This run uses the ASAP7 PDK with modified .lib files. The gates' delay, capacitance and power values were changed, so the results differ from those of the original ASAP7. The other PDK files (.lef, .gds, wire RC) are unchanged.

## src/rtl/facto_job_scheduler.sv

```systemverilog
// Round-robin scheduler sharing one FactoCore slave between two requesters: programs the
// core over its register bus, collects the 128-bit factorial and returns it on a rsp channel.
module facto_job_scheduler #(
    parameter logic [15:0] BASE_ADDR   = 16'h0000,
    parameter int unsigned TIMEOUT_CYC = 4096
) (
    input  logic         clk,
    input  logic         reset_n,
    input  logic [1:0]   req_valid,
    input  logic [127:0] req_operand,
    output logic [1:0]   req_ready,
    output logic         rsp_valid,
    input  logic         rsp_ready,
    output logic         rsp_id,
    output logic [127:0] rsp_result,
    output logic         rsp_err,
    output logic         busy,
    output logic         m_sel,
    output logic         m_wr,
    output logic [15:0]  m_addr,
    output logic [63:0]  m_dout,
    input  logic [63:0]  m_din,
    input  logic         interrupt
);
    // state    | meaning
    // IDLE     | arbitrate; on grant issue the operand write
    // W_OPND   | operand write on bus
    // W_IEN    | intrEn = 1 write on bus
    // W_START  | opstart = 1 write on bus
    // WAIT_IRQ | wait for interrupt or timeout
    // RD_H     | read result_h on bus
    // CAP_H    | capture result_h from m_din
    // RD_L     | read result_l on bus
    // CAP_L    | capture result_l from m_din
    // W_CLR1   | opclear = 1 write on bus
    // W_CLR0   | opclear = 0 write on bus
    // RESP     | hold response until rsp_ready
    typedef enum logic [3:0] {
        IDLE, W_OPND, W_IEN, W_START, WAIT_IRQ, RD_H, CAP_H, RD_L, CAP_L, W_CLR1, W_CLR0, RESP
    } state_t;

    localparam int TW = (TIMEOUT_CYC > 1) ? $clog2(TIMEOUT_CYC) : 1;
    localparam logic [TW-1:0] TCNT_LAST = TW'(TIMEOUT_CYC - 1);

    localparam logic [2:0] OFF_OPSTART  = 3'd0;
    localparam logic [2:0] OFF_OPCLEAR  = 3'd1;
    localparam logic [2:0] OFF_INTREN   = 3'd3;
    localparam logic [2:0] OFF_OPERAND  = 3'd4;
    localparam logic [2:0] OFF_RESULT_H = 3'd5;
    localparam logic [2:0] OFF_RESULT_L = 3'd6;

    function automatic logic [15:0] reg_addr(input logic [2:0] off);
        return BASE_ADDR + {10'd0, off, 3'b000};
    endfunction

    state_t        state;
    logic          last_grant;
    logic          job_id;
    logic          job_err;
    logic          grant;
    logic [63:0]   result_h;
    logic [63:0]   result_l;
    logic [TW-1:0] tcnt;

    // Alternate when both request, otherwise serve whichever one is asking.
    assign grant = (&req_valid) ? ~last_grant : req_valid[1];

    always_ff @(posedge clk) begin
        if (!reset_n) begin
            state      <= IDLE;
            last_grant <= 1'b1;
            job_id     <= 1'b0;
            job_err    <= 1'b0;
            result_h   <= '0;
            result_l   <= '0;
            tcnt       <= '0;
            req_ready  <= 2'b00;
            rsp_valid  <= 1'b0;
            rsp_id     <= 1'b0;
            rsp_result <= '0;
            rsp_err    <= 1'b0;
            busy       <= 1'b0;
            m_sel      <= 1'b0;
            m_wr       <= 1'b0;
            m_addr     <= '0;
            m_dout     <= '0;
        end else begin
            req_ready <= 2'b00;
            m_sel     <= 1'b0;
            m_wr      <= 1'b0;
            case (state)
                IDLE: begin
                    if (|req_valid) begin
                        req_ready  <= grant ? 2'b10 : 2'b01;
                        job_id     <= grant;
                        last_grant <= grant;
                        job_err    <= 1'b0;
                        result_h   <= '0;
                        result_l   <= '0;
                        busy       <= 1'b1;
                        m_sel      <= 1'b1;
                        m_wr       <= 1'b1;
                        m_addr     <= reg_addr(OFF_OPERAND);
                        m_dout     <= grant ? req_operand[127:64] : req_operand[63:0];
                        state      <= W_OPND;
                    end
                end
                W_OPND: begin
                    m_sel  <= 1'b1;
                    m_wr   <= 1'b1;
                    m_addr <= reg_addr(OFF_INTREN);
                    m_dout <= 64'd1;
                    state  <= W_IEN;
                end
                W_IEN: begin
                    m_sel  <= 1'b1;
                    m_wr   <= 1'b1;
                    m_addr <= reg_addr(OFF_OPSTART);
                    m_dout <= 64'd1;
                    state  <= W_START;
                end
                W_START: begin
                    tcnt  <= '0;
                    state <= WAIT_IRQ;
                end
                WAIT_IRQ: begin
                    if (interrupt) begin
                        m_sel  <= 1'b1;
                        m_addr <= reg_addr(OFF_RESULT_H);
                        state  <= RD_H;
                    end else if (tcnt == TCNT_LAST) begin
                        // Abort: still clear the core so the next job starts clean.
                        job_err <= 1'b1;
                        m_sel   <= 1'b1;
                        m_wr    <= 1'b1;
                        m_addr  <= reg_addr(OFF_OPCLEAR);
                        m_dout  <= 64'd1;
                        state   <= W_CLR1;
                    end else begin
                        tcnt <= tcnt + TW'(1);
                    end
                end
                RD_H: state <= CAP_H;
                CAP_H: begin
                    result_h <= m_din;
                    m_sel    <= 1'b1;
                    m_addr   <= reg_addr(OFF_RESULT_L);
                    state    <= RD_L;
                end
                RD_L: state <= CAP_L;
                CAP_L: begin
                    result_l <= m_din;
                    m_sel    <= 1'b1;
                    m_wr     <= 1'b1;
                    m_addr   <= reg_addr(OFF_OPCLEAR);
                    m_dout   <= 64'd1;
                    state    <= W_CLR1;
                end
                W_CLR1: begin
                    m_sel  <= 1'b1;
                    m_wr   <= 1'b1;
                    m_addr <= reg_addr(OFF_OPCLEAR);
                    m_dout <= 64'd0;
                    state  <= W_CLR0;
                end
                W_CLR0: begin
                    rsp_valid  <= 1'b1;
                    rsp_id     <= job_id;
                    rsp_result <= job_err ? 128'd0 : {result_h, result_l};
                    rsp_err    <= job_err;
                    state      <= RESP;
                end
                RESP: begin
                    if (rsp_ready) begin
                        rsp_valid  <= 1'b0;
                        rsp_id     <= 1'b0;
                        rsp_result <= '0;
                        rsp_err    <= 1'b0;
                        busy       <= 1'b0;
                        state      <= IDLE;
                    end
                end
                default: state <= IDLE;
            endcase
        end
    end
endmodule

```

## config.mk

```make
export PLATFORM = asap7
export DESIGN_NAME = facto_job_scheduler
export DESIGN_NICKNAME = d
export VERILOG_FILES = /design/src/rtl/facto_job_scheduler.sv
export SDC_FILE = /design/constraint.sdc
export NUM_CORES = 1
export LEC_CHECK = 0
export BC_NLDM_LIB_FILES = /design/modified/asap7sc7p5t_AO_RVT_FF_nldm_211120.lib /design/modified/asap7sc7p5t_INVBUF_RVT_FF_nldm_220122.lib /design/modified/asap7sc7p5t_OA_RVT_FF_nldm_211120.lib /design/modified/asap7sc7p5t_SIMPLE_RVT_FF_nldm_211120.lib /design/modified/asap7sc7p5t_SEQ_RVT_FF_nldm_220123.lib
export BUFFER_PORTS_ARGS = -buffer_cell BUFx4_ASAP7_75t_R
export CAP_MARGIN = 25
export CORE_ASPECT_RATIO = 1.1
export CORE_UTILIZATION = 40
export CORNER = BC
export CTS_CLUSTER_SIZE = 12
export DETAILED_ROUTE_END_ITERATION = 8
export HOLD_SLACK_MARGIN = 2.0
export PLACE_DENSITY = 0.77
export SLEW_MARGIN = 25
export SYNTH_ARGS = -nofsm -noshare
export SYNTH_HDL_FRONTEND = slang
export SYNTH_SLANG_ARGS = --single-unit
```

## constraint.sdc

```tcl
# times in ps, capacitances in fF
create_clock -name clk -period 190 [get_ports clk]
set_clock_uncertainty 15 [all_clocks]
set_input_delay 0 -clock clk [delete_from_list [all_inputs] [get_ports clk]]
set_output_delay 0 -clock clk [all_outputs]
set_load 2 [all_outputs]
```

## asap7_excerpts/config.mk

```make
# Some lines of asap7/config.mk
# The design's config.mk overrides what is set with ?=.
export DONT_USE_CELLS          = *x1p*_ASAP7* *xp*_ASAP7*
export DONT_USE_CELLS          += SDF* ICG*
export IO_PLACER_H             ?= M4
export IO_PLACER_V             ?= M5
export PLACE_DENSITY ?= 0.60
export MIN_ROUTING_LAYER       ?= M2
export MIN_CLK_ROUTING_LAYER   ?= M4
export MAX_ROUTING_LAYER       ?= M7
```

## asap7_excerpts/tech.lef

```lef
# Some lines of asap7/lef/asap7_tech_1x_201209.lef
LAYER M1
  TYPE ROUTING ;
  DIRECTION VERTICAL ;
  PITCH 0.036 ;
  WIDTH 0.018 ;
END M1
LAYER M2
  TYPE ROUTING ;
  DIRECTION HORIZONTAL ;
  WIDTH 0.018 ;
  PITCH 0.045 0.036 ;
END M2
LAYER M3
  TYPE ROUTING ;
  DIRECTION VERTICAL ;
  PITCH 0.036 ;
  WIDTH 0.018 ;
END M3
LAYER M4
  TYPE ROUTING ;
  DIRECTION HORIZONTAL ;
  PITCH 0.048 ;
  WIDTH 0.024 ;
END M4
LAYER M5
  TYPE ROUTING ;
  DIRECTION VERTICAL ;
  PITCH 0.048 ;
  WIDTH 0.024 ;
END M5
LAYER M6
  TYPE ROUTING ;
  DIRECTION HORIZONTAL ;
  PITCH 0.064 ;
  WIDTH 0.032 ;
END M6
LAYER M7
  TYPE ROUTING ;
  DIRECTION VERTICAL ;
  PITCH 0.064 ;
  WIDTH 0.032 ;
  TYPE ROUTING ;
  DIRECTION VERTICAL ;
END M7
# Some lines of asap7/lef/asap7sc7p5t_28_R_1x_220121a.lef
SITE asap7sc7p5t
  CLASS CORE ;
  SIZE 0.054 BY 0.270 ;
END asap7sc7p5t
```

## asap7_excerpts/setRC.tcl

```tcl
# Some lines of asap7/setRC.tcl
# Resistance in kohm and capacitance in fF, per um of wire. Final timing uses extracted values instead.
set_layer_rc -layer M2 -resistance 4.62311E-02 -capacitance 1.84542E-01
set_layer_rc -layer M3 -resistance 3.63251E-02 -capacitance 1.53955E-01
set_layer_rc -layer M4 -resistance 2.03083E-02 -capacitance 1.89434E-01
set_layer_rc -layer M5 -resistance 1.93005E-02 -capacitance 1.71593E-01
set_layer_rc -layer M6 -resistance 1.18619E-02 -capacitance 1.76146E-01
set_layer_rc -layer M7 -resistance 1.25311E-02 -capacitance 1.47030E-01
set_wire_rc -signal -resistance 3.23151E-02 -capacitance 1.73323E-01
set_wire_rc -clock -resistance 5.13971E-02 -capacitance 1.44549E-01
```

## asap7_excerpts/modified/cells.lib

```liberty
/* modified .lib: these are not the original PDK's values */
/* An excerpt, not the whole library; the values are the modified ones that the flow read. It holds,
   for a selection of cell families, the type with the most total area after synthesis of the first
   run. It also covers part of the worst setup path after synthesis of the first run. Some of that
   path's arcs have their delay table, with only the index points near the path's slews and loads.
   Where several tables fit an arc's edges, the slowest sets its delay; tables that set no delay on
   this path are left out. The other tables are samples, cut to their first index points. All files
   have the units and conditions of the first. Everything else is left out. */
/* /design/modified/asap7sc7p5t_AO_RVT_FF_nldm_211120.lib (modified) */
library (asap7sc7p5t_AO_RVT_FF_nldm_211120) {
  delay_model : table_lookup;
  capacitive_load_unit (1,ff);
  leakage_power_unit : "1pW";
  time_unit : "1ps";
  voltage_unit : "1V";
  nom_voltage : 0.77;
  lu_table_template (delay_template_7x7_x1) {
    variable_1 : input_net_transition;
    variable_2 : total_output_net_capacitance;
  }
  cell (AO22x1_ASAP7_75t_R) {
    area : 0.13122;
    leakage_power () {
      value : 79.0654;
    }
    pin (Y) {
      direction : output;
      function : "(A1 * A2) + (B1 * B2)";
    }
    pin (A1) {
      direction : input;
      capacitance : 0.415121;
    }
    pin (A2) {
      direction : input;
      capacitance : 0.451093;
    }
    pin (B1) {
      direction : input;
      capacitance : 0.439486;
    }
    pin (B2) {
      direction : input;
      capacitance : 0.466129;
    }
  }
  cell (AOI21x1_ASAP7_75t_R) {
    area : 0.11664;
    pin (Y) {
      direction : output;
      function : "(!A1 * !B) + (!A2 * !B)";
      timing () {
        related_pin : "A2";
        timing_sense : negative_unate;
        timing_type : combinational;
        cell_rise (delay_template_7x7_x1) {
          index_1 ("20, 40");
          index_2 ("0.72, 1.44, 2.88");
          values ( \
            "10.1611, 12.2545, 16.0924", \
            "12.6594, 15.1955, 19.6613" \
          );
        }
      }
    }
    pin (A1) {
      direction : input;
      capacitance : 1.23979;
    }
    pin (A2) {
      direction : input;
      capacitance : 1.08977;
    }
    pin (B) {
      direction : input;
      capacitance : 1.24162;
    }
  }
}
/* /design/modified/asap7sc7p5t_INVBUF_RVT_FF_nldm_220122.lib (modified) */
library (asap7sc7p5t_INVBUF_RVT_FF_nldm_211120) {
  lu_table_template (delay_template_7x7_x1) {
    variable_1 : input_net_transition;
    variable_2 : total_output_net_capacitance;
  }
  cell (BUFx2_ASAP7_75t_R) {
    area : 0.0729;
    leakage_power () {
      value : 134.817;
    }
    pin (Y) {
      direction : output;
      function : "A";
      timing () {
        related_pin : "A";
        timing_sense : positive_unate;
        timing_type : combinational;
        cell_rise (delay_template_7x7_x1) {
          index_1 ("10, 20");
          index_2 ("2.88, 5.76, 11.52");
          values ( \
            "12.011, 14.9656, 20.5518", \
            "13.9681, 16.9152, 22.5006" \
          );
        }
      }
    }
    pin (A) {
      direction : input;
      capacitance : 0.490486;
    }
  }
  cell (INVx1_ASAP7_75t_R) {
    area : 0.04374;
    leakage_power () {
      value : 38.161;
    }
    pin (Y) {
      direction : output;
      function : "!A";
      timing () {
        related_pin : "A";
        timing_sense : negative_unate;
        timing_type : combinational;
        cell_rise (delay_template_7x7_x1) {
          index_1 ("5, 10, 20");
          index_2 ("0.72, 1.44, 2.88");
          values ( \
            "5.40546, 7.46082, 11.4855", \
            "6.94372, 9.21103, 13.2176", \
            "9.12066, 12.1323, 16.878" \
          );
        }
      }
    }
    pin (A) {
      direction : input;
      capacitance : 0.55381;
    }
  }
}
/* /design/modified/asap7sc7p5t_OA_RVT_FF_nldm_211120.lib (modified) */
library (asap7sc7p5t_OA_RVT_FF_nldm_211120) {
  lu_table_template (delay_template_7x7_x1) {
    variable_1 : input_net_transition;
    variable_2 : total_output_net_capacitance;
  }
  power_lut_template (power_template_7x7_x1) {
    variable_1 : input_transition_time;
    variable_2 : total_output_net_capacitance;
  }
  cell (OA211x2_ASAP7_75t_R) {
    area : 0.11664;
    pin (Y) {
      direction : output;
      function : "(A1 * B * C) + (A2 * B * C)";
      timing () {
        related_pin : "B";
        timing_sense : positive_unate;
        timing_type : combinational;
        when : "(A1 * !A2 * C)";
        cell_rise (delay_template_7x7_x1) {
          index_1 ("5, 10");
          index_2 ("1.44, 2.88");
          values ( \
            "11.7913, 13.4868", \
            "12.3928, 14.0877" \
          );
        }
      }
    }
    pin (A1) {
      direction : input;
      capacitance : 0.400463;
    }
    pin (A2) {
      direction : input;
      capacitance : 0.42211;
    }
    pin (B) {
      direction : input;
      capacitance : 0.323393;
    }
    pin (C) {
      direction : input;
      capacitance : 0.330973;
    }
  }
  cell (OAI22x1_ASAP7_75t_R) {
    area : 0.1458;
    leakage_power () {
      value : 207.735;
    }
    pin (Y) {
      direction : output;
      function : "(!A1 * !A2) + (!B1 * !B2)";
      internal_power () {
        related_pin : "B2";
        when : "(!A1 * A2 * !B1)";
        rise_power (power_template_7x7_x1) {
          index_1 ("5, 10, 20");
          index_2 ("0.72, 1.44");
          values ( \
            "0.43856, 0.439724", \
            "0.431045, 0.431404", \
            "0.429689, 0.43056" \
          );
        }
      }
    }
    pin (A1) {
      direction : input;
      capacitance : 0.886254;
    }
    pin (A2) {
      direction : input;
      capacitance : 0.988041;
    }
    pin (B1) {
      direction : input;
      capacitance : 0.817249;
    }
    pin (B2) {
      direction : input;
      capacitance : 0.924452;
    }
  }
}
/* /design/modified/asap7sc7p5t_SIMPLE_RVT_FF_nldm_211120.lib (modified) */
library (asap7sc7p5t_SIMPLE_RVT_FF_nldm_250407) {
  lu_table_template (delay_template_7x7) {
    variable_1 : input_net_transition;
    variable_2 : total_output_net_capacitance;
  }
  power_lut_template (power_template_7x7) {
    variable_1 : input_transition_time;
    variable_2 : total_output_net_capacitance;
  }
  cell (AND2x2_ASAP7_75t_R) {
    area : 0.08748;
    cell_leakage_power : 157.19;
    leakage_power () {
      value : 157.19;
    }
    pin (Y) {
      direction : output;
      function : "(A * B)";
      timing () {
        related_pin : "A";
        timing_sense : positive_unate;
        timing_type : combinational;
        cell_rise (delay_template_7x7) {
          index_1 ("5, 10");
          index_2 ("1.44, 2.88");
          values ( \
            "12.6074, 14.7662", \
            "13.4489, 15.6056" \
          );
        }
      }
      internal_power () {
        related_pin : "B";
        rise_power (power_template_7x7) {
          index_1 ("5, 10");
          index_2 ("1.44, 2.88, 5.76");
          values ( \
            "0.820013, 0.847396, 0.873753", \
            "0.807614, 0.831549, 0.860573" \
          );
        }
      }
    }
    pin (A) {
      direction : input;
      capacitance : 0.492008;
    }
    pin (B) {
      direction : input;
      capacitance : 0.502;
    }
  }
  cell (NAND2x1_ASAP7_75t_R) {
    area : 0.08748;
    cell_leakage_power : 97.1203;
    leakage_power () {
      value : 97.1203;
    }
    pin (Y) {
      direction : output;
      function : "(!A) + (!B)";
      timing () {
        related_pin : "A";
        timing_sense : negative_unate;
        timing_type : combinational;
        cell_rise (delay_template_7x7) {
          index_1 ("5, 10");
          index_2 ("0.72, 1.44");
          values ( \
            "7.67739, 9.65963", \
            "9.30004, 11.2941" \
          );
        }
      }
    }
    pin (A) {
      direction : input;
      capacitance : 0.830815;
    }
    pin (B) {
      direction : input;
      capacitance : 0.832023;
    }
  }
  cell (NOR2x1_ASAP7_75t_R) {
    area : 0.08748;
    cell_leakage_power : 46.3316;
    leakage_power () {
      value : 46.3316;
    }
    pin (Y) {
      direction : output;
      function : "(!A * !B)";
      timing () {
        related_pin : "A";
        timing_sense : negative_unate;
        timing_type : combinational;
        cell_rise (delay_template_7x7) {
          index_1 ("5, 10");
          index_2 ("0.72, 1.44, 2.88");
          values ( \
            "6.10934, 7.81028, 11.1371", \
            "7.20671, 8.96194, 12.3054" \
          );
        }
      }
    }
    pin (A) {
      direction : input;
      capacitance : 0.893341;
    }
    pin (B) {
      direction : input;
      capacitance : 0.905436;
    }
  }
  cell (OR2x2_ASAP7_75t_R) {
    area : 0.08748;
    cell_leakage_power : 91.8471;
    leakage_power () {
      value : 91.8471;
    }
    pin (Y) {
      direction : output;
      function : "(A) + (B)";
      timing () {
        related_pin : "A";
        timing_sense : positive_unate;
        timing_type : combinational;
        cell_rise (delay_template_7x7) {
          index_1 ("5, 10");
          index_2 ("1.44, 2.88");
          values ( \
            "15.1407, 17.6373", \
            "16.7951, 19.2852" \
          );
        }
      }
    }
    pin (A) {
      direction : input;
      capacitance : 0.470778;
    }
    pin (B) {
      direction : input;
      capacitance : 0.469074;
    }
  }
  cell (TIELOx1_ASAP7_75t_R) {
    area : 0.04374;
    cell_leakage_power : 2.38359;
    leakage_power () {
      value : 2.38359;
    }
    pin (L) {
      direction : output;
      function : "0";
    }
  }
  cell (XNOR2x2_ASAP7_75t_R) {
    area : 0.16038;
    cell_leakage_power : 219.198;
    leakage_power () {
      value : 219.198;
    }
    pin (Y) {
      direction : output;
      function : "(A * B) + (!A * !B)";
      timing () {
        related_pin : "A";
        timing_sense : non_unate;
        timing_type : combinational;
        cell_rise (delay_template_7x7) {
          index_1 ("5, 10, 20");
          index_2 ("1.44, 2.88, 5.76");
          values ( \
            "23.0162, 25.533, 30.0516", \
            "24.2987, 26.8215, 31.3355", \
            "26.5433, 29.0629, 33.5886" \
          );
        }
      }
    }
    pin (A) {
      direction : input;
      capacitance : 0.800858;
    }
    pin (B) {
      direction : input;
      capacitance : 0.750612;
    }
  }
}
/* /design/modified/asap7sc7p5t_SEQ_RVT_FF_nldm_220123.lib (modified) */
library (asap7sc7p5t_SEQ_RVT_FF_nldm_220123) {
  lu_table_template (delay_template_7x7) {
    variable_1 : input_net_transition;
    variable_2 : total_output_net_capacitance;
  }
  power_lut_template (passive_power_template_7x1) {
    variable_1 : input_transition_time;
  }
  cell (DFFHQNx1_ASAP7_75t_R) {
    area : 0.2916;
    leakage_power () {
      value : 200.428;
    }
    pin (QN) {
      direction : output;
      function : "IQN";
      timing () {
        related_pin : "CLK";
        timing_sense : non_unate;
        timing_type : rising_edge;
        cell_fall (delay_template_7x7) {
          index_1 ("5, 10");
          index_2 ("0.72, 1.44, 2.88");
          values ( \
            "20.6214, 22.905, 26.6019", \
            "21.5974, 23.8829, 27.5808" \
          );
        }
      }
    }
    pin (CLK) {
      direction : input;
      capacitance : 0.558551;
      internal_power () {
        when : "(!D * !QN)";
        fall_power (passive_power_template_7x1) {
          index_1 ("5, 10, 20");
          values ( \
            "0.883225, 0.876096, 0.86975" \
          );
        }
      }
    }
    pin (D) {
      direction : input;
      capacitance : 0.664844;
    }
    ff (IQN,IQNN) {
      clocked_on : "CLK";
      next_state : "!D";
    }
  }
}
```

The following results are with the modified .lib, not the original.
### Word-level counts from Yosys, hierarchy flattened

Cells that the tools add are included.

* register bits after elaboration: 363

* bitwise operators: 1
* $add $sub $neg: 1
* reduce and logical (&&, ||, !) cells: 26
* eq/ne operators: 18
* mux-type cells: 41

Operator list (count)
* 2-to-1 mux 64 bit: 5
* 2-to-1 mux 128 bit: 2
* one-hot mux 128 bit (2 select lines): 1
* one-hot mux 64 bit (2 select lines): 2
* one-hot mux 64 bit (4 select lines): 1
* one-hot mux 16 bit (6 select lines): 1
* 2-to-1 mux 16 bit: 3
* one-hot mux 4 bit (12 select lines): 1
* 2-to-1 mux 12 bit: 2
* one-hot mux 12 bit (2 select lines): 1
* == test 4 x 3 -> 1 bit (second input constant): 4
* == test 4 bit (second input constant): 4
* 2-to-1 mux 4 bit: 4
* AND reduction 3 bit: 5
* adder 12 x 1 -> 12 bit (second input constant): 1
* == test 12 bit (second input constant): 1
* nonzero test 2 bit: 6
* 2-to-1 mux 1 bit: 10
* inequality test 2 bit (second input constant): 5
* one-hot mux 1 bit (2 select lines): 5
* AND reduction 2 bit: 5
* == test 4 x 2 -> 1 bit (second input constant): 2
* AND reduction 4 bit: 2
* one-hot mux 1 bit (3 select lines): 2
* other kinds (11): 12

### Depth between registers and ports, before layout

Gate-level depths: netlist of the first run.

* word-level depth: 5
* gate-level depth with buffers: 9
* gate-level depth less buffers: 5

### Worst setup path after synthesis of the first run

OpenSTA, ideal clock, no wires.

* path kind: register to register
* start point: register tcnt[4]
* end point: register m_dout[10]
* data required time: 165.4 ps
* buffers on the path: 2
* library setup time: 9.6 ps
* setup slack: -3.9 ps
* arrival: 169.3 ps
* stages on the path, launching flop included: 8
* clock period less this slack: 193.9 ps
* cell sequence: DFFHQNx1 OR5x1 OR4x1 AOI21x1 BUFx2 BUFx2 OA211x2 OR2x2

* cells in the longest elaborated chain, start to end: 3

RTL lines
* start, declared: RTL line 63 `logic [TW-1:0] tcnt;`
* start signal, assigned: RTL line 140 `tcnt <= tcnt + TW'(1);`
* == test 12 bit: RTL line 131 `end else if (tcnt == TCNT_LAST) begin`
* inequality test 2 bit (no source line)
* AND reduction 4 bit (no source line)
* end signal, assigned: RTL line 104 `m_dout <= grant ? req_operand[127:64] : req_operand[63:0];`
* end, declared: RTL line 21 `output logic [63:0] m_dout,`

No other way between the ends.
A chain may end at the register's enable or synchronous reset.

### Worst setup path in the final report of the first run

* start point: register state[1]
* end point: register result_l[48]

* cells in the longest elaborated chain, start to end: 3
* elaborated cells on any way between the ends: 6

RTL lines
* start, declared: RTL line 56 `state_t state;`
* start signal, assigned: RTL line 70 `state <= IDLE;`
* start signal, assigned: RTL line 105 `state <= W_OPND;`
* start signal, assigned: RTL line 113 `state <= W_IEN;`
* == test 4 bit / zero test 4 bit (equally long branches): RTL line 91 `case (state)`
* nonzero test 2 bit (no source line) / inequality test 2 bit (equally long branches)
* AND reduction 2 bit (no source line)
* end signal, assigned: RTL line 152 `result_l <= m_din;`
* end, declared: RTL line 62 `logic [63:0] result_l;`

Several ways; a longest one is shown, not always the timed one.

### Use of the excerpt's cells after synthesis of the first run

Instances and area
* DFFHQNx1: count 350, area of all instances 102.060 sq um
* AND2x2: count 395, area of all instances 34.555 sq um
* OAI22x1: count 130, area of all instances 18.954 sq um
* INVx1: count 354, area of all instances 15.484 sq um
* BUFx2: count 156, area of all instances 11.372 sq um
* AO22x1: count 64, area of all instances 8.398 sq um
* OA211x2: count 70, area of all instances 8.165 sq um
* OR2x2: count 69, area of all instances 6.036 sq um
* NOR2x1: count 11, area of all instances 0.962 sq um
* AOI21x1: count 7, area of all instances 0.816 sq um
* NAND2x1: count 6, area of all instances 0.525 sq um
* XNOR2x2: count 2, area of all instances 0.321 sq um
* TIELOx1: count 1, area of all instances 0.044 sq um
* other types (19): count 224, area of all instances 23.459 sq um
* total: count 1839, area of all instances 231.151 sq um

### Cell delays on the worst setup path before layout of the first run

OpenSTA, ideal clock, no wires.

* path kind: register to register
* launch clock arrival: 0.0 ps

Arcs
* DFFHQNx1: pins CLK->QN, transitions rise->fall, input transition 0.0 ps, output load 2.25 fF, arc delay 24.0 ps, arrival at the output 24.0 ps
* OR5x1: pins E->Y, transitions fall->fall, input transition 13.8 ps, output load 3.40 fF, arc delay 45.3 ps, arrival at the output 69.3 ps
* OR4x1: pins B->Y, transitions fall->fall, input transition 26.6 ps, output load 2.81 fF, arc delay 37.6 ps, arrival at the output 107.0 ps
* AOI21x1: pins A2->Y, transitions fall->rise, input transition 21.8 ps, output load 0.98 fF, arc delay 11.2 ps, arrival at the output 118.1 ps
* BUFx2: pins A->Y, transitions rise->rise, input transition 13.1 ps, output load 4.07 fF, arc delay 13.8 ps, arrival at the output 132.0 ps
* BUFx2: pins A->Y, transitions rise->rise, input transition 10.9 ps, output load 3.23 fF, arc delay 12.6 ps, arrival at the output 144.6 ps
* OA211x2: pins B->Y, transitions rise->rise, input transition 9.2 ps, output load 0.46 fF, arc delay 11.1 ps, arrival at the output 155.7 ps
* OR2x2: pins A->Y, transitions rise->rise, input transition 4.3 ps, output load 0.66 fF, arc delay 13.6 ps, arrival at the output 169.3 ps

* arrival: 169.3 ps
* data required time: 165.4 ps
* setup slack: -3.9 ps

The following results are with the modified .lib, not the original.
==> out/results.ini, run 1 <==
[run_status]
status=complete, but fails checks
failed_checks=negative setup slack

[power_and_ir_drop]
vdd_drop_max_uv=9960
p_per_area_mw_per_mm2=22500
leakage_nw=345

[timing]
rsz0062_at_grt=yes
drv_slew=0
setup_viol=109
tightest_slew_ps=167
fin_crit_ps=215
relSlewSlack_pct=47.9
fmax_mhz=4660
hold_viol=0
period_share_pct=113
timing.final.ws_setup_ps=-24.6

[placed_design]
post_dp_cell_area_sq_um=273
dp.cells=2348
gp_congestion=0.582
place_hpwl_um=4290
place_ws_ps=-2.24
port_buffers=400

[detailed_routing]
via_count=21700
totalWireLength_um=7650
ant_nets=0
post-route-drc-count=0
drt_pass1_iterations=4
drt_iter0_drc=473
viasPerCell=6.89
drt-wirelength-per-cell_um=2.43

[yosys]
yosysTopAreaCellShare_pct=44.2
syn-instance-count=1839
ys_ff_latch=350
synthArstFlopShare_pct=0
yosysWarnings=1
yosysTopAreaCell=DFFHQNx1
syn_area_sq_um=231
synth_cell_types=32
synth.area.top_cells=DFFHQNx1 (44%), AND2x2 (15%), OAI22x1 (8.2%), INVx1 (6.7%), BUFx2 (4.9%)
synth-main-ff-cell=DFFHQNx1
avgSynthCellArea_sq_um=0.126
yosysSeqAreaShare_pct=44.2

[finish]
layout.cells.non_filler=3149
final_layout_size_suffix_gt1_share_pct=62.6
stdcell_area_sq_um=342
syn_to_final_growth_pct=47.9
layout.nets=3159
fillCellCount=2134
diodes=0

[grt]
overflow=0
grt_pass1_wl_um=10100
grt_pass1_vias=18900
grtUsageTotal_pct=11.6
grt_max_degree=101

[floorplanning]
core_area_sq_um=574
num_rows=93
die_h_um=27.2
die_x_um=24.9
die-area_sq_um=678
initial_core_util_pct=40.3
pin_count=414

[clocking]
htreeDepth=2
root_buffer=BUFx8
cts_sinks=350
cts_buffer_depth=3
numCtsBuffers=35
clk_pin_slew_ps=12
cts_tree=built
clk_latency_ps=48

[worst_setup_path]
crit_fanout=65
crit_required_ps=213
end_kind=register
cp-start-kind=register
worstSetupPathType=register to register
r2r_setup_slack_ps=-25
crit_arrival_ps=237

[flow_run]
maxCapViolations=0

[worst_hold_path]
hp-class=primary input to register

## registers in the layout, indices dropped and copies added (netlist names), 2 cells and up
| name | count |
|---|---|
| m_addr | 3 |
| m_dout | 64 |
| req_ready | 2 |
| result_h | 64 |
| result_l | 64 |
| rsp_result | 128 |
| state | 4 |
| tcnt | 12 |
## cells in the mapped netlist (all sizes together), types with 11 or more instances
master,instances
AND4,11
OA211,70
AO32,66
OR2,69
DFFHQN,350
INV,354
BUF,164
NOR2,11
OAI22,130
AO22,64
AO21,13
AND2,395
AND3,71
OA21,19
## cell type report
cell class	instances	area (sq um)	area share [%]
Tap cell	186	5.42	1.59
Tie cell	13	0.569	0.166
Timing Repair Buffer	1237	105	30.7
Clock inverter	4	1.28	0.375
Inverter	354	15.5	4.53
Sequential cell	350	102	29.9
Multi-Input combinational cell	970	102	29.7
Clock buffer	35	10.5	3.07
## kinds of logic (layout without fill, tap and decap cells)
family	Yosys count	count (layout)	share of synthesized area, %
buf+inv	518	1630	12.1
flops	350	350	44.2
xor+xnor	4	4	0.278
compound gates	379	379	21.0
simple gates	587	587	22.5
other cells	1	13	0.0189
## worst max-delay path, cell delays in order, from the launching register on
cell      delay [ps]
DFFHQNx2          31
BUFx4f            13
AND2x2            16
AND3x1            18
BUFx6f            13
AO22x1            36
AND2x2            13
## worst paths after layout
kind	startpoint	end	cells past startpoint
worst max-delay path	state[1]$_SDFFE_PN0P_	result_l[48]$_SDFFE_PN0P_	6
worst min-delay path	req_operand[31]	m_dout[31]$_SDFFE_PN0P_	7
worst max register to register	state[1]$_SDFFE_PN0P_	result_l[48]$_SDFFE_PN0P_	6
worst min register to register	result_h[34]$_SDFFE_PN0P_	rsp_result[98]$_SDFFE_PN0P_	2
## through the flow
step	power (mW)	TNS, ps	hold slack [ps]	utilization [%]
2_1_floorplan	4.28	-116	-8.34	-
3_3_place_gp	4.59	0	5.89	47.6
3_5_place_dp	4.59	-23.4	5.70	47.6
4_1_cts	7.50	0	-24.9	56.0
5_1_grt	7.80	-635	1.79	59.6
6_report	7.69	-933	4.81	59.6
## repair_timing
item / 4_1_cts / 5_1_grt
setup buffers: 6 / 8
setup endpoints to repair: 66 / 138
gates cloned: 2 / 0
pin swaps: 6 / 35
endpoints found under the hold margin: 302 / 64
resized for setup: 10 / 21
hold buffers: 481 / 265
## layer usage
metal | GRT usage [%] | wire length, um
M7 | 0 | 10
M6 | 0 | 3
M5 | 3.84 | 449
M4 | 3.58 | 884
M3 | 24.8 | 3950
M2 | 24.2 | 2350
## report_power, final
group          internal, mW  switching [mW]  total, mW
sequential             3.55          0.0288       3.58
clock                  1.57            1.16       2.73
combinational         0.816           0.566       1.38
## layout by cell type, fill, tap and decap left out, drive strengths merged
cell type	instances
AO32	66
AO21	13
AOI21	7
AO22	64
AO221	3
AND2	395
OR2	69
OR5	3
CKINVDC	2
AOI22	1
XOR2	2
DFFHQN	350
AOI211	1
OA211	70
OAI22	130
AND5	3
OAI21	5
XNOR2	2
BUF	1272
NOR2	11
OR3	8
AND4	11
NAND2	6
OR4	8
TIELO	13
NOR3	2
INV	356
AND3	71
OA21	19
No activity file was read; power rests on OpenSTA's default activity.
==> run 2: changes to the inputs <==
--- a/config.mk
+++ b/config.mk
@@ -5,6 +5,7 @@
 export SDC_FILE = /design/constraint.sdc
 export NUM_CORES = 1
 export LEC_CHECK = 0
+export ABC_AREA = 1
 export BC_NLDM_LIB_FILES = /design/modified/asap7sc7p5t_AO_RVT_FF_nldm_211120.lib /design/modified/asap7sc7p5t_INVBUF_RVT_FF_nldm_220122.lib /design/modified/asap7sc7p5t_OA_RVT_FF_nldm_211120.lib /design/modified/asap7sc7p5t_SIMPLE_RVT_FF_nldm_211120.lib /design/modified/asap7sc7p5t_SEQ_RVT_FF_nldm_220123.lib
 export BUFFER_PORTS_ARGS = -buffer_cell BUFx4_ASAP7_75t_R
 export CAP_MARGIN = 25
@@ -14,7 +15,7 @@
 export CTS_CLUSTER_SIZE = 12
 export DETAILED_ROUTE_END_ITERATION = 8
 export HOLD_SLACK_MARGIN = 2.0
-export PLACE_DENSITY = 0.77
+export PLACE_DENSITY = 0.76
 export SLEW_MARGIN = 25
 export SYNTH_ARGS = -nofsm -noshare
 export SYNTH_HDL_FRONTEND = slang
The following results are with the modified .lib, not the original.
==> out/results.ini, run 2 <==
[run_status]
status=complete, but fails checks
failed_checks=negative setup slack

[clocking]
cts_tree=built
root_buffer=BUFx8
clk_pin_slew_ps=7
cts_buffer_depth=3
numCtsBuffers=35
cts_sinks=350
htreeDepth=2
clk_latency_ps=47

[yosys]
syn-instance-count=2373
yosysMostFrequentCell=INVx1
yosysTopAreaCellShare_pct=37.2
synth-main-ff-cell=DFFHQNx1
yosysTopAreaCell=DFFHQNx1
syn_area_sq_um=274
ys_ff_latch=350
synth.area.top_cells=DFFHQNx1 (37%), OAI21x1 (15%), NOR2x1 (12%), INVx1 (8.3%), AND3x1 (6.3%)
synthTopCellsByCount=INVx1 (520), NOR2x1 (374), OAI21x1 (356)
synth_cell_types=25
yosysSeqAreaShare_pct=37.2
yosysWarnings=1
avgSynthCellArea_sq_um=0.116
synthArstFlopShare_pct=0

[detailed_routing]
drt_iter0_drc=380
drt-wirelength-per-cell_um=2.34
m4_length_um=1270
ant_nets=0
via_count=25800
wl_m2_um=2870
totalWireLength_um=9180
viasPerCell=6.59
post-route-drc-count=0
wl_m3_um=4650
drt_pass1_iterations=4

[timing]
relSlewSlack_pct=57.0
fin_tns_setup_ps=-8.85
tightest_slew_ps=138
period_share_pct=102
hold_slack_ps=5.73
fin_crit_ps=193
hold_viol=0
drv_slew=0
fmax_mhz=5170
timing.final.ws_setup_ps=-3.40
setup_viol=6

[worst_setup_path]
slowest_stage=DFFHQNx1
crit_required_ps=212
r2r_setup_slack_ps=-3
rr_startpoint=last_grant$_SDFFE_PN1P_
crit_fanout=53
ff2ff_path_depth=9
cp-start-kind=register
worstSetupPathType=register to register
timing.critical_path.mode_cell=NOR2x1
end_kind=register
crit_arrival_ps=215
reg2reg_to=m_dout[15]$_SDFFE_PN0P_
cp_cell_sequence=INVx1, AO21x2, BUFx6f, NOR2x1, BUFx2, NOR2x1, BUFx2, NOR3x1, NOR2x1
crit_start=last_grant$_SDFFE_PN1P_
crit_end=m_dout[15]$_SDFFE_PN0P_
slowest_delay_ps=23

[placed_design]
gp_congestion=0.584
place_ws_ps=8.86
dp.cells=2871
post_dp_cell_area_sq_um=315
port_buffers=400
place_hpwl_um=4870

[floorplanning]
initial_core_util_pct=40.4
die_h_um=29.5
pin_count=414
core_area_sq_um=679
die_x_um=27.0
num_rows=101
die-area_sq_um=795

[power_and_ir_drop]
leakage_nw=375
vdd_drop_max_uv=8440
p_per_area_mw_per_mm2=21700
power_mw=8.71

[grt]
overflow=0
grtUsageTotal_pct=11.2
grt_max_degree=67
grt_pass1_vias=22300
grt_pass1_wl_um=11600

[finish]
final_common_cell=BUFx2
syn_to_final_growth_pct=46.0
fillCellCount=2717
largest_register=rsp_result
layout.cells.non_filler=3920
layout.nets=3914
layout_common_cells=BUFx2 (1,005), INVx1 (517), BUFx4 (400), NOR2x1 (373), OAI21x1 (356)
final_util_pct=59.0
largest_reg_flops=128
final_layout_size_suffix_gt1_share_pct=45.5
diodes=0
stdcell_area_sq_um=401

[worst_hold_path]
hold_start=req_operand[64]
hp-class=primary input to register

[flow_run]
maxCapViolations=0

-- run 2: changes by cell type in the layout (fill, tap and decap cells not counted), sizes merged, moves of 64 or more --
cell   change
AND2     -383
AND3     +127
AO22      -64
AO32      -66
BUF      +244
INV      +179
NAND2     +90
NOR2     +397
OAI21    +351
OAI22    -128
OR2       -67
-- run 2: cell families (layout without fill, tap and decap cells) --
family,after synthesis,in the layout,synth area share (%)
buf+inv,719,2052,13.7
compound gates,529,529,22.0
simple gates,773,773,27.0
other cells,1,13,0.0159
xor+xnor,1,1,0.0584
flops,350,350,37.2
-- run 2: power breakdown --
group          switching, mW  internal, mW  leakage [nW]
registers             0.0504          3.64          76.6
clock network           1.12          1.63          17.6
logic                   1.15          1.13           281
-- run 2: area by class of cell --
type	count	area (sq um)	area share, %
repair buffers	1478	122	30.5
tie cells	13	0.569	0.142
well taps	202	5.89	1.47
multi-input cells	1303	135	33.6
inverters	535	23.7	5.92
clock inverters	1	0.408	0.102
clock buffers	38	11.2	2.80
flip-flops and latches	350	102	25.5
-- run 2: layer usage --
layer | up-vias | track usage [%] | part of all wire [%]
M1 | 9876 | - | -
M2 | 13500 | 23.6 | 31
M3 | 2157 | 24.1 | 51
M4 | 316 | 5.06 | 14
M5 | 18 | 1.86 | 4.0
M6 | 2 | 0 | 0.19
M7 | - | 0 | 0.076
-- run 2: what timing repair did --
action                                  in CTS  in global routing
gates resized for setup                      0                  4
hold endpoints to repair                   350                 74
hold buffers                               585                420
setup buffers                                0                  6
endpoints found under the setup margin       0                 95
-- run 2: critical path: cells and delay by family (launching register included) --
kind / cells / cell delay (ps)
buffers and inverters: 4 / 46
and+or+nand+nor: 4 / 42
AOI/OAI and AO/OA: 1 / 21
DFF: 1 / 23
-- run 2: how the worst min path moves through the flow --
stage	to	slack [ps]	depth (start not counted)
after floorplan	job_id$_SDFFE_PN0P_	-8	2
after global placement	job_id$_SDFFE_PN0P_	6	3
after detailed placement	job_id$_SDFFE_PN0P_	6	3
after CTS	m_dout[0]$_SDFFE_PN0P_	-39	5
after global routing	m_dout[16]$_SDFFE_PN0P_	3	9
final	m_dout[0]$_SDFFE_PN0P_	6	10
==> run 3: changes to the inputs <==
==> constraint.sdc (replaced) <==
# times in ps, capacitances in fF
create_clock -name clk -period 190 [get_ports clk]
set_clock_uncertainty 15 [all_clocks]
set_input_delay 28.5 -clock clk [delete_from_list [all_inputs] [get_ports clk]]
set_output_delay 28.5 -clock clk [all_outputs]
set_load 2 [all_outputs]
The following results are with the modified .lib, not the original.
==> out/results.ini, run 3 (same netlist as run 2, synthesis figures left out) <==
[run_status]
status=complete, no violations

[floorplanning]
die_h_um=29.5
pin_count=414
initial_core_util_pct=40.4
die_x_um=27.0
die-area_sq_um=795
num_rows=101
core_area_sq_um=679

[timing]
setup_viol=0
period_share_pct=96.9
fin_tns_setup_ps=0
drv_slew=0
hold_slack_ps=5.38
fmax_mhz=5430
relSlewSlack_pct=61.4
rsz0062_at_grt=no
tightest_slew_ps=124
fin_crit_ps=184
hold_viol=0

[clocking]
clk_latency_ps=47
clk_pin_slew_ps=8
htreeDepth=2
root_buffer=BUFx8
cts_buffer_depth=3
cts_sinks=350
numCtsBuffers=35
cts_tree=built

[finish]
largest_register=rsp_result
syn_to_final_growth_pct=29.0
final_common_cell=INVx1
diodes=0
layout.cells.non_filler=3273
largest_reg_flops=128
layout.nets=3266
final_layout_size_suffix_gt1_share_pct=34.0
layout_common_cells=INVx1 (516), BUFx4 (400), NOR2x1 (373), OAI21x1 (356), BUFx2 (353)

[power_and_ir_drop]
power_mw=8.26
p_per_area_mw_per_mm2=23300
clock_power_share_pct=33.0
power.share.sequential_pct=44.6
switching_share_pct=25.8
leakage_nw=330
cellInternalPower_mw=6.13
comb_power_share_pct=22.4
vdd_drop_max_uv=9070
power_switching_mw=2.13

[worst_setup_path]
crit_start=state[1]$_SDFFE_PN0P_
slowest_delay_ps=34
slowest_stage=OA211x2
crit_fanout=65
crit_required_ps=218
ff2ff_path_depth=7
worstSetupPathType=register to register
path_depth=7
crit_arrival_ps=212
cp_num_buf_inv=2
crit_end=m_dout[1]$_SDFFE_PN0P_
rr_startpoint=state[1]$_SDFFE_PN0P_
reg2reg_to=m_dout[1]$_SDFFE_PN0P_
r2r_setup_slack_ps=6
end_kind=register
cp_cell_sequence=NAND2x2, NOR2x2, BUFx6f, OA211x2, BUFx2, OAI21x1, NOR2x1
cp-start-kind=register
cp_top_family=compound AO/OA/AOI/OAI gates

[detailed_routing]
totalWireLength_um=6720
post-route-drc-count=0
via_count=20800
drt_pass1_iterations=4
drt_iter0_drc=308
drt-wirelength-per-cell_um=2.05
viasPerCell=6.36
ant_nets=0

[worst_hold_path]
hp-class=primary input to register

[placed_design]
port_buffers=400
place_hpwl_um=4920
dp.cells=2878
gp_congestion=0.577

[flow_run]
maxCapViolations=0

[grt]
grt_pass1_vias=20600
overflow=0
grt_pass1_wl_um=10600
grt_max_degree=66
grtUsageTotal_pct=10.2

-- run 3: final cells by class --
| type | count | area, sq um |
|---|---|---|
| fill | 3021 | 325 |
| timing repair buffer | 830 | 75.2 |
| sequential | 350 | 102 |
| multi-input combinational | 1303 | 135 |
| inverter | 535 | 23.7 |
| tap | 202 | 5.89 |
| clock inverter | 3 | 0.948 |
| tie | 13 | 0.569 |
| clock buffer | 37 | 10.9 |
-- run 3: power groups by stage --
stage | combinational [mW] | sequential, mW | clock, mW
2_1_floorplan | 1.14 | 3.74 | 0
3_3_place_gp | 1.59 | 3.75 | 0
3_5_place_dp | 1.60 | 3.75 | 0
4_1_cts | 1.83 | 3.69 | 2.75
5_1_grt | 1.93 | 3.68 | 2.84
6_report | 1.85 | 3.68 | 2.73
-- run 3: through the flow --
| step | utilization, % | worst slack, ps | cell area, sq um |
|---|---|---|---|
| after global routing | 52.2 | 1.90 | 354 |
| after floorplan | - | 27.5 | 275 |
| final | 52.2 | 5.91 | 354 |
| after detailed placement | 46.6 | 7.40 | 316 |
| after CTS | 52.1 | 5.81 | 354 |
| after global placement | 46.6 | 10.8 | 316 |
-- run 3: how the worst min path moves through the flow --
stage | end | cells after the start | from | slack [ps]
3_3_place_gp | last_grant$_SDFFE_PN1P_ | 2 | last_grant$_SDFFE_PN1P_ | 13
2_1_floorplan | last_grant$_SDFFE_PN1P_ | 2 | last_grant$_SDFFE_PN1P_ | 13
5_1_grt | result_l[14]$_SDFFE_PN0P_ | 5 | m_din[14] | 2
4_1_cts | m_dout[53]$_SDFFE_PN0P_ | 6 | req_operand[117] | 2
6_report | result_l[62]$_SDFFE_PN0P_ | 5 | m_din[62] | 5
3_5_place_dp | last_grant$_SDFFE_PN1P_ | 2 | last_grant$_SDFFE_PN1P_ | 14
-- run 3: repair_timing --
action | 4_1_cts | 5_1_grt
setup buffers | 0 | 3
gates resized for setup | 0 | 3
setup endpoints to repair | 0 | 33
hold buffers | 352 | 0
endpoints found under the hold margin | 215 | 0
-- run 3: per-layer routing --
layer / GRT usage, % / vias to the layer above / wire, um
M7: 0 / - / 0
M1: - / 8581 / -
M5: 1.54 / 4 / 148
M6: 0 / 0 / 0
M3: 20.9 / 1179 / 3220
M2: 22.1 / 10900 / 2430
M4: 5.08 / 145 / 921
-- run 3: worst register-to-register path, stage by stage (launching register included) --
cell      delay (ps)
DFFHQNx2          34
NAND2x2           16
NOR2x2            11
BUFx6f            13
OA211x2           72
BUFx2             10
OAI21x1            5
NOR2x1             6
